===== config.mk =====
export PLATFORM = ihp-sg13g2
export DESIGN_NAME = instr_fetch
export DESIGN_NICKNAME = d
export VERILOG_FILES = /design/src/rtl/instr_fetch.sv
export SDC_FILE = /design/constraint.sdc
export NUM_CORES = 1
export LEC_CHECK = 0
export ABC_AREA = 1
export BUFFER_PORTS_ARGS = -buffer_cell sg13g2_buf_2
export CAP_MARGIN = 0
export CORE_MARGIN = 20
export CORE_UTILIZATION = 60
export CTS_BUF_LIST = sg13g2_buf_16
export CTS_CLUSTER_DIAMETER = 120
export DETAILED_ROUTE_END_ITERATION = 10
export GPL_ROUTABILITY_DRIVEN = 0
export PLACE_DENSITY = 0.87
export SETUP_SLACK_MARGIN = 0.5
export SYNTH_ARGS = -nofsm -noshare
export SYNTH_HDL_FRONTEND = slang
export SYNTH_SLANG_ARGS = --single-unit

===== constraint.sdc =====
create_clock -name clk -period 3.45 [get_ports clk]
set_input_delay 0.69 -clock clk [delete_from_list [all_inputs] [get_ports clk]]
set_output_delay 0.69 -clock clk [all_outputs]
set_load 0.005 [all_outputs]

===== src/rtl/instr_fetch.sv =====
// Instruction fetch/issue: one outstanding imem read feeding a {pc, instr} prefetch FIFO.
// Latency: rvalid in cycle N puts the word at the head (ivalid=1) in cycle N+1.
// Backpressure: a fetch is requested only while buffered + in-flight words < DEPTH.

module fifo #(
    parameter int W     = 8,
    parameter int DEPTH = 2
) (
    input  logic                         clk,
    input  logic                         rst_n,
    input  logic                         flush,
    input  logic                         push_vld,
    input  logic [W-1:0]                 push_dat,
    input  logic                         pop_rdy,
    output logic [W-1:0]                 head_dat,
    output logic [$clog2(DEPTH+1)-1:0]   count
);
    localparam int PW = $clog2(DEPTH);

    logic [W-1:0]  mem [DEPTH];
    logic [PW-1:0] wr_ptr;
    logic [PW-1:0] rd_ptr;

    always_ff @(posedge clk or negedge rst_n) begin
        if (!rst_n) begin
            wr_ptr <= '0;
            rd_ptr <= '0;
            count  <= '0;
        end else if (flush) begin
            wr_ptr <= '0;
            rd_ptr <= '0;
            count  <= '0;
        end else begin
            if (push_vld) wr_ptr <= wr_ptr + 1'b1;
            if (pop_rdy)  rd_ptr <= rd_ptr + 1'b1;
            if (push_vld && !pop_rdy)      count <= count + 1'b1;
            else if (!push_vld && pop_rdy) count <= count - 1'b1;
        end
    end

    always_ff @(posedge clk) begin
        if (push_vld && !flush) mem[wr_ptr] <= push_dat;
    end

    assign head_dat = mem[rd_ptr];
endmodule

module instr_fetch #(
    parameter int            n        = 16,
    parameter int            AW       = 16,
    parameter logic [AW-1:0] RESET_PC = '0,
    parameter int            DEPTH    = 2
) (
    input  logic          clk,
    input  logic          rst_n,
    output logic          imem_req,
    output logic [AW-1:0] imem_addr,
    input  logic          imem_gnt,
    input  logic          imem_rvalid,
    input  logic [n-1:0]  imem_rdata,
    output logic          ivalid,
    input  logic          iready,
    output logic [n-1:0]  instr,
    output logic [4:0]    op,
    output logic [AW-1:0] pc,
    input  logic          redirect,
    input  logic [AW-1:0] redirect_pc
);
    localparam int            CW      = $clog2(DEPTH+1);
    localparam logic [CW-1:0] DEPTH_C = CW'(DEPTH);

    typedef enum logic [1:0] {ST_REQ, ST_WAIT, ST_DROP} fetch_state_t;

    fetch_state_t     state_q, state_d;
    logic [AW-1:0]    fetch_pc_q, fetch_pc_d;
    logic [AW-1:0]    req_pc_q;
    logic [CW-1:0]    count;
    logic [AW+n-1:0]  head;
    logic             grant;
    logic             push;
    logic             pop;

    // Requests only issue from REQ, where nothing is in flight, so count alone is the space check.
    assign imem_req  = rst_n && (state_q == ST_REQ) && (count < DEPTH_C);
    assign imem_addr = fetch_pc_q;
    assign grant     = imem_req && imem_gnt && !redirect;
    assign push      = (state_q == ST_WAIT) && imem_rvalid && !redirect;
    assign ivalid    = (count != '0);
    assign pop       = ivalid && iready && !redirect;
    assign instr     = ivalid ? head[n-1:0] : '0;
    assign pc        = ivalid ? head[AW+n-1:n] : '0;
    assign op        = instr[n-1:n-5];

    always_comb begin
        state_d    = state_q;
        fetch_pc_d = fetch_pc_q;
        if (redirect) begin
            fetch_pc_d = redirect_pc;
            // A response still owed must be swallowed before the new stream starts.
            case (state_q)
                ST_WAIT: state_d = imem_rvalid ? ST_REQ : ST_DROP;
                ST_DROP: state_d = imem_rvalid ? ST_REQ : ST_DROP;
                default: state_d = ST_REQ;
            endcase
        end else begin
            case (state_q)
                ST_REQ: begin
                    if (imem_req && imem_gnt) begin
                        state_d    = ST_WAIT;
                        fetch_pc_d = fetch_pc_q + 1'b1;
                    end
                end
                ST_WAIT: if (imem_rvalid) state_d = ST_REQ;
                ST_DROP: if (imem_rvalid) state_d = ST_REQ;
                default: state_d = ST_REQ;
            endcase
        end
    end

    always_ff @(posedge clk or negedge rst_n) begin
        if (!rst_n) begin
            state_q    <= ST_REQ;
            fetch_pc_q <= RESET_PC;
            req_pc_q   <= '0;
        end else begin
            state_q    <= state_d;
            fetch_pc_q <= fetch_pc_d;
            if (grant) req_pc_q <= fetch_pc_q;
        end
    end

    fifo #(
        .W     (AW + n),
        .DEPTH (DEPTH)
    ) u_prefetch (
        .clk      (clk),
        .rst_n    (rst_n),
        .flush    (redirect),
        .push_vld (push),
        .push_dat ({req_pc_q, imem_rdata}),
        .pop_rdy  (pop),
        .head_dat (head),
        .count    (count)
    );
endmodule


* Word-level counts from Yosys, hierarchy flattened
Memory sizes are Yosys's and may differ from the RTL's.
Index checks and enable logic that the tools add are counted.
** Storage, ports and cells
- Bits in writable memories :: 64
- Memories :: 1
- Output and inout port bits :: 55
- Bits in registers :: 38
** Operators by class
- Reductions and logical operators :: 24
- Equal/unequal tests :: 4
- Add/subtract/negate cells :: 5
- Magnitude comparators :: 1
- Mux-type cells :: 20
** Memory list
- u_prefetch.mem :: depth 2, bits a word 32, read ports 1, clocked after Yosys merged registers in 0, wr ports 1, line 20 : logic [W-1:0] mem [DEPTH];
** Operators by type and width (count)
- two-way mux 16 bit :: 5
- adder 16 x 1 -> 16 bit (second input constant) :: 1
- two-way mux 2 bit :: 8
- logical AND 1 bit :: 11
- nonzero test 2 bit :: 5
- two-way mux 1 bit :: 6
- one-hot mux 2 bit (2 select lines) :: 1
- AND reduction 2 bit :: 2
- zero test 1 bit :: 3
- != test 3 x 1 -> 1 bit (second input constant) :: 1
- != test 3 x 2 -> 1 bit (second input constant) :: 1
- nonzero test 3 bit :: 1
- adder 1 bit (second input constant) :: 2
- adder 2 x 1 -> 2 bit (second input constant) :: 1
- == test 2 x 1 -> 1 bit (second input constant) :: 1
- == test 2 bit (second input constant) :: 1
- zero test 2 bit :: 1
- < comparator 2 bit (second input constant) :: 1
- OR reduction 2 bit :: 1
- subtractor 2 x 1 -> 2 bit (second input constant) :: 1

* Logic depth before layout (Yosys ltp)
Gate-level depths: netlist of run 1.
- Depth in word-level cells :: 8
- Mapped depth :: 10

* Modules after synthesis
A second synthesis of run 1 with hierarchy kept.
** Unflattened totals
- Cell total of the unflattened synthesis :: 533
- Area, all modules :: 9044.5 sq um
** By module, submodules not included
- fifo :: area each 5733.5 sq um, seq. area each 3331.2 sq um, times used 1, cells an instance 307
- instr_fetch :: area each 3311.0 sq um, seq. area each 1665.6 sq um, times used 1, cells an instance 226

* Worst setup path before layout of run 1
No wires, ideal clock.
- Path kind :: input port to flip-flop
- Start point :: in rst_n
- End point :: reg fetch_pc_q[11], in the netlist imem_addr[11]
- Stages :: 8
- Buffers on the path :: 2
- Setup slack :: 1.884 ns
- Setup time :: 0.128 ns
- Data arrival time :: 1.438 ns
- Data required time :: 3.322 ns
- Path through :: inv_1 nor3_1 nand2_1 nor2_1 buf_1 inv_1 buf_1 o21ai_1
** Between the ends
- Longest elaborated chain between the ends :: 5
** Ends and longest elaborated chain
- from (decl) :: line 55 : input logic rst_n,
- logical AND 1 bit (2 in a row) :: line 84 : assign imem_req = rst_n && (state_q == ST_REQ) && (count < DEPTH_C);
- net imem_req :: line 56 : output logic imem_req,
- logical AND 1 bit :: line 108 : if (imem_req && imem_gnt) begin
- nonzero test 2 bit (no line)
- AND reduction 2 bit (no line)
- to (signal assigned) :: line 127 : fetch_pc_q <= fetch_pc_d;
- to (decl) :: line 75 : logic [AW-1:0] fetch_pc_q, fetch_pc_d;
The timed path passes the listed nets, and every way through them passes these cells.
A chain may end at the register's enable or synchronous reset.

* Worst setup path in the final report of run 1
- Start point :: reg u_prefetch.rd_ptr
- End point :: out pc[9]
** Between the ends
- Longest elaborated chain between the ends :: 2
** Ends and longest elaborated chain
- from (decl) :: line 22 : logic [PW-1:0] rd_ptr;
- from (signal assigned) :: line 35 : if (pop_rdy) rd_ptr <= rd_ptr + 1'b1;
- memory (2 x 32 bit)
- two-way mux 16 bit :: line 91 : assign pc = ivalid ? head[AW+n-1:n] : '0;
- to (decl) :: line 65 : output logic [AW-1:0] pc,
Every way passes these cells.

==> results of run 1 <==
## routing by layer
metal / vias up / part of all wire, % / track usage [%]
Metal5: - / 0.18 / 0
Metal4: 6 / 5.6 / 0.1763
Metal3: 165 / 41 / 13.74
Metal2: 1965 / 53 / 25.23
Metal1: 2178 / - / -
## worst max-delay path, stage by stage, from the launching register on
cell,delay (ps)
dfrbpq_1,290
buf_1,200
buf_1,200
buf_1,190
o21ai_1,110
a21oi_1,90
buf_2,100
## logic make-up after synthesis
group                  Yosys count  share of synthesized area, %
flip-flops                     102                         58.04
AND/OR/NAND/NOR                138                         12.71
XOR/XNOR                         8                         1.349
other                            1                       0.08430
AO/OA/AOI/OAI                  177                         18.96
multiplexers                     1                        0.2108
buffers and inverters          123                         8.641
## worst min-delay path by stage
stage	start	end	depth (start not counted)
after floorplan	u_prefetch.mem[1][0]	u_prefetch.mem[1][0]	2
after global placement	u_prefetch.mem[1][14]	u_prefetch.mem[1][14]	2
after detailed placement	u_prefetch.mem[1][8]	u_prefetch.mem[1][8]	2
after CTS	u_prefetch.mem[1][8]	u_prefetch.mem[1][8]	2
after global routing	u_prefetch.mem[1][27]	u_prefetch.mem[1][27]	2
final	u_prefetch.mem[1][8]	u_prefetch.mem[1][8]	2
## flip-flops by register name (all words and copies together) (netlist names)
name               flops
state_q                2
u_prefetch.wr_ptr      1
u_prefetch.rd_ptr      1
req_pc_q              16
u_prefetch.count       2
imem_addr             16
u_prefetch.mem        64
## cells in the mapped netlist
master	n	share of area [%]
a21o_1	1	0.15
a21oi_1	36	3.8
a22oi_1	13	1.6
buf_1	38	3.2
dfrbpq_1	102	58
inv_1	84	5.3
inv_4	1	0.13
mux2_1	1	0.21
nand2_1	100	8.4
nand2_2	1	0.13
nand2b_1	3	0.32
nand3_1	11	1.2
nand3b_1	3	0.44
nand4_1	3	0.38
nor2_1	9	0.76
nor2b_1	1	0.11
nor3_1	4	0.42
nor3_2	3	0.57
o21ai_1	127	13
tiehi	1	0.084
xnor2_1	6	1.0
xor2_1	2	0.34
## final cells by class
| cell class | count | area share, % |
|---|---|---|
| Clock buffer | 17 | 7.136 |
| Clock inverter | 10 | 0.5037 |
| Inverter | 85 | 4.332 |
| Multi-Input combinational cell | 324 | 26.48 |
| Sequential cell | 102 | 46.24 |
| Tie cell | 64 | 4.298 |
| Timing Repair Buffer | 141 | 11.01 |
## power by group
group | switching, mW | total (mW) | internal [mW]
Combinational | 0.467 | 0.790 | 0.323
Sequential | 0.135 | 2.21 | 2.07
Clock | 0.345 | 1.06 | 0.719
==> summary.txt, run 1 <==
Routing
  • DR WL Metal4: around 1000 microns
  • Metal3 Routed Length: just over 7000 microns
  • DRC: 0
  • Drt pass-1 iters: 4
  • Routed wire per std cell: roughly 24 microns
  • Via density: 5.806
  • Metal2 Wirelength: a little over 9000 microns
  • DRT Wirelength: ~18,000 microns
  • Initial DRC Count: approximately 270
  • Vias: ~4,300
  • Final ANT Viol Nets: 0

Critical path
  • WP data required: around 2800 ps
  • Arr. time, crit path: between 1000 and 1500 ps
  • CP Launch Point: u_prefetch.rd_ptr
  • Critical Path Start Type: register
  • Reg2reg end: imem_addr[14]
  • CP Class: register to output port
  • Worst reg-to-reg path cell count: 9
  • Reg2reg setup slack: between 1500 and 2000 ps
  • CP Capture Type: output port
  • CP Capture Point: pc[9]
  • Reg2reg start: imem_addr[1]
  • Critical-path maximum fanout: 8

Cells and area
  • Design Area, Final: 10,810 sq um
  • Reg area: approximately 5000 sq um
  • Multi-input logic area: 2861 sq um
  • Area Growth Syn to Fin: 25.52%
  • Final Util: approximately 80%
  • # diodes: 0
  • Layout cell share with drive strength beyond 1: 15.34%
  • Non-filler cells, final: 743
  • Final #Nets: 773
  • Commonest cells after routing, fill and taps aside: 127 x o21ai_1, 102 x dfrbpq_1, 100 x nand2_1
  • Layout fillers: ~500
  • Commonest non-fill, non-tap cell in the layout: o21ai_1

Yosys
  • Post-synthesis sequential area ratio: roughly 58%
  • Synth warnings: 1
  • Post-Syn Instances: 550
  • Post-Syn Area: about 8600 sq um
  • Yosys reg bits: about 100
  • Syn avg cell area: around 16 sq um
  • Count of cell types in the netlist: 22

Global routing
  • Total GRT Usage: around a tenth
  • Global-route wire length before repair: roughly 28,000 microns
  • Initial antenna violation count: 0
  • Vias in the first global route: roughly 4,200
  • Pin count of the biggest net entering global routing: 17
  • GRT Residual Overflow: 0

Die
  • Die Height: 159.8 microns
  • Core area: 13,550 sq um
  • Die area: roughly 26,000 sq um
  • Tapcells: 0
  • Effective utilization at floorplan: a little under two thirds
  • Die W: roughly 160 microns
  • Num ports: 93
  • Row count: 30

CTS
  • Clock Latency Late Sink: approximately 220 ps
  • # hold bufs at CTS: 0
  • CTS HTree Levels: 4
  • Clk sinks: between 100 and 150
  • Total CTS buffers: 17
  • CTS tree: built
  • Post-CTS Resized: 0
  • Clock buffer depth: 2
  • Clk slew on worst S/H paths: around 30 ps
  • Setup bufs post-CTS: 0
  • CTS root buf: buf_16

STA
  • RSZ-0062 raised after global routing: no
  • Final Hold Fails: 0
  • Max-fanout violation count: 1
  • Worst-margin pin slew: 273.4 ps
  • Peak Freq: 482.2 MHz
  • Final setup fails: 0
  • Setup Skew: roughly 20 ps
  • Slew margin rel.: around nine tenths
  • Fin crit share: between 60% and 70%
  • Max-slew violations: 0
  • Post-layout min period: around 2100 ps
  • Final TNS setup: 0 ps
  • Setup slack after layout: between 1000 and 1500 ps
  • Min Hold Slack: between 200 and 300 ps

Power
  • Power Dens Cells: 375.8 nW/um^2
  • Overall power: just over 4 mW
  • Peak VDD IR: roughly 11 mV
  • Static Leak: about 250 nW

Placement
  • Placed cell area: 9981 sq um
  • Detailed placement HPWL: ~13,000 microns
  • I/O Buffers: 92
  • DP Worst Slack: between 1000 and 1500 ps
  • Placed Instances: 716

Worst hold path
  • Min-Delay Path Class: register to register

Flow run
  • Max_cap viols: 0

Outcome
  • Violated checks: fanout limit
  • Status: finished with violations
(Power assumes the default switching activity.)
==> run 2, diff against run 1 <==
--- a/config.mk
+++ b/config.mk
@@ -5,16 +5,16 @@
 export SDC_FILE = /design/constraint.sdc
 export NUM_CORES = 1
 export LEC_CHECK = 0
-export ABC_AREA = 1
+export ABC_AREA = 0
 export BUFFER_PORTS_ARGS = -buffer_cell sg13g2_buf_2
 export CAP_MARGIN = 0
 export CORE_MARGIN = 20
-export CORE_UTILIZATION = 60
+export CORE_UTILIZATION = 56
 export CTS_BUF_LIST = sg13g2_buf_16
 export CTS_CLUSTER_DIAMETER = 120
 export DETAILED_ROUTE_END_ITERATION = 10
 export GPL_ROUTABILITY_DRIVEN = 0
-export PLACE_DENSITY = 0.87
+export PLACE_DENSITY = 0.82
 export SETUP_SLACK_MARGIN = 0.5
 export SYNTH_ARGS = -nofsm -noshare
 export SYNTH_HDL_FRONTEND = slang
==> constraint.sdc (replaced) <==
create_clock -name clk -period 2 [get_ports clk]
set_input_delay 0.4 -clock clk [delete_from_list [all_inputs] [get_ports clk]]
set_output_delay 0.4 -clock clk [all_outputs]
set_load 0.005 [all_outputs]
==> summary.txt, run 2 <==
Cells and area
  • Final Util: a little under three quarters
  • Commonest cells after routing, fill and taps aside: 101 x dfrbpq_1, 99 x buf_2, 74 x mux2_1
  • Multi-input logic area: approximately 3300 sq um
  • Layout cell share with drive strength beyond 1: a little over a fifth
  • Reg area: 4999 sq um
  • # diodes: 0
  • Non-filler cells, final: between 600 and 700
  • Most flops, register: u_prefetch.mem
  • Commonest non-fill, non-tap cell in the layout: dfrbpq_1
  • Final #Nets: between 600 and 700
  • Area Growth Syn to Fin: 23.70%
  • Max reg flops: 64
  • Layout fillers: 630

CTS
  • # hold bufs at CTS: 0
  • CTS root buf: buf_16
  • Total CTS buffers: 17
  • CTS tree: built
  • Clock buffer depth: 2
  • Clock Latency Late Sink: ~220 ps
  • Clk slew on worst S/H paths: around 30 ps
  • Clk sinks: ~100
  • CTS HTree Levels: 4

Global routing
  • Pin count of the biggest net entering global routing: 17
  • Gr busiest metal: Metal2
  • GRT Residual Overflow: 0
  • Initial antenna violation count: 0
  • Metal3 Use GR: 12.54%
  • Total GRT Usage: between 7 and 8%
  • Global-route wire length before repair: ~23,000 microns
  • Vias in the first global route: 3,611
  • Metal2 Use GR: a little under a fifth
  • Metal4 Usage GRT: 0%

Worst hold path
  • Hold Crit Depth: 2
  • Hold EP: req_pc_q[8]
  • Min-Delay Path Class: register to register
  • Beginning of the worst hold path: req_pc_q[8]

Yosys
  • Mux cell area share after synthesis: between 10% and 20%
  • Area leader, netlist: dfrbpq_1
  • Top_reg_cell synth: dfrbpq_1
  • Post-Syn Area: 8720 sq um
  • Count leader, synth: dfrbpq_1
  • Compound-Gate Fraction of Synth Area: between 5 and 6%
  • Commonest cells post-synth: 102 x dfrbpq_1, 74 x mux2_1, 59 x nand2_1
  • Yosys reg bits: ~100
  • Synth warnings: 1
  • Count of cell types in the netlist: 28
  • Post-synthesis sequential area ratio: 57.30%
  • Post-Syn Instances: approximately 430
  • Synth top area share: between 50% and 60%
  • Xor/xnor share of the synthesized area: approximately 3.2%
  • Syn avg cell area: around 20 sq um
  • Simple logic cell fraction of the synthesized area: ~13%
  • Area contributors post-synth: dfrbpq_1 57%, mux2_1 15%, nand2_1 4.9%
  • Largest family of logic cells by synthesized area: multiplexers

Routing
  • Via density: 5.408
  • Initial DRC Count: about 110
  • Drt pass-1 iters: 4
  • Vias: 3,326
  • DRT Wirelength: roughly 15,000 microns
  • Routed wire per std cell: roughly 24 microns
  • Final ANT Viol Nets: 0
  • DRC: 0

Die
  • Tapcells: 0
  • Die area: approximately 27,000 sq um
  • Num ports: between 90 and 100
  • Die Height: ~160 microns
  • Row count: 32
  • Effective utilization at floorplan: between 50% and 60%
  • Core area: 15,040 sq um
  • Die W: between 150 and 200 microns

Critical path
  • Worst reg-to-reg path cell count: 5
  • Reg2reg start: state_q[0]
  • WP data required: 1600 ps
  • Reg2reg setup slack: between 600 and 700 ps
  • CP Capture Type: output port
  • Reg2reg end: u_prefetch.mem[0][15]
  • CP Class: register to output port
  • Arr. time, crit path: ~1000 ps
  • Critical-path maximum fanout: 8
  • Critical Path Start Type: register

STA
  • Setup slack after layout: roughly 570 ps
  • Post-layout min period: about 1400 ps
  • Worst-margin pin slew: 333.1 ps
  • Peak Freq: 701.0 MHz
  • Final Hold Fails: 0
  • Fin crit share: about 71%
  • Max-slew violations: 0
  • Setup Skew: between 8 and 9 ps
  • Final setup fails: 0
  • Final TNS setup: 0 ps
  • RSZ-0062 raised after global routing: yes
  • Max-fanout violation count: 1
  • Slew margin rel.: slightly below 90%

Power
  • Static Leak: 349.3 nW
  • Overall power: between 5 and 6 mW
  • Peak VDD IR: roughly 4.8 mV
  • Power Dens Cells: about 530 nW/um^2

Outcome
  • Violated checks: fanout limit
  • Status: finished with violations

Placement
  • Detailed placement HPWL: between 10,000 and 15,000 microns
  • I/O Buffers: 92
  • Placed Instances: roughly 590
  • DP Worst Slack: about 350 ps

Flow run
  • Max_cap viols: 0
==> run 2: worst max-delay path by stage <==
stage / start / endpoint / slack (ps) / cells past startpoint
after floorplan: rst_n / req_pc_q[0] / 760 / 7
after global placement: rst_n / req_pc_q[13] / 410 / 7
after detailed placement: rst_n / req_pc_q[13] / 350 / 7
after CTS: u_prefetch.rd_ptr / pc[3] / 500 / 6
after global routing: u_prefetch.count[1] / instr[11] / 480 / 4
final: u_prefetch.count[1] / instr[12] / 570 / 4
==> run 2: final cells by class <==
cell class	instances	share of cell area (%)
clock buffer	17	7.149
clock inverter	10	0.5046
inverter	7	0.3532
multi-input combinational	284	30.73
sequential	102	46.34
tie	64	4.306
timing repair buffer	131	10.61
==> run 2: timing repair <==
action | 4_1_cts | 5_1_grt
resized for setup | 6 | 5
pin swaps | 0 | 1
setup buffers | 0 | 1
gates cloned | 0 | 0
endpoints found under the setup margin | 32 | 29
==> run 2: through the flow <==
stage	hold slack (ps)	cell area, sq um
after floorplan	272.6	9177
after global placement	291.0	9925
after detailed placement	292.1	9925
after CTS	301.8	10770
after global routing	314.5	10790
final	296.5	10790
==> run 2: critical path, cell delays in order, from the launching register on <==
cell	delay, ps
dfrbpq_1	230
nor2_2	180
buf_1	220
a21oi_1	90
buf_2	100
==> run 2: report_power, final <==
group          internal [mW]  switching [mW]
logic                  0.270           0.180
registers               3.25           0.157
clock network           1.24           0.599
total                   4.77           0.937
==> run 2: layer usage <==
layer	routed length, microns	share of wire [%]	vias to the layer above
Metal4	145	0.97	0
Metal1	-	-	1821
Metal2	7950	53	1465
Metal3	6833	46	40
Metal5	0	0	-
==> run 2: cell families (layout without fill, tap and decap cells) <==
logic type,Yosys count,count (layout)
xor+xnor,19,19
simple gates,133,133
mux,78,78
buf+inv,40,165
flops,102,102
compound gates,54,54
other cells,1,64
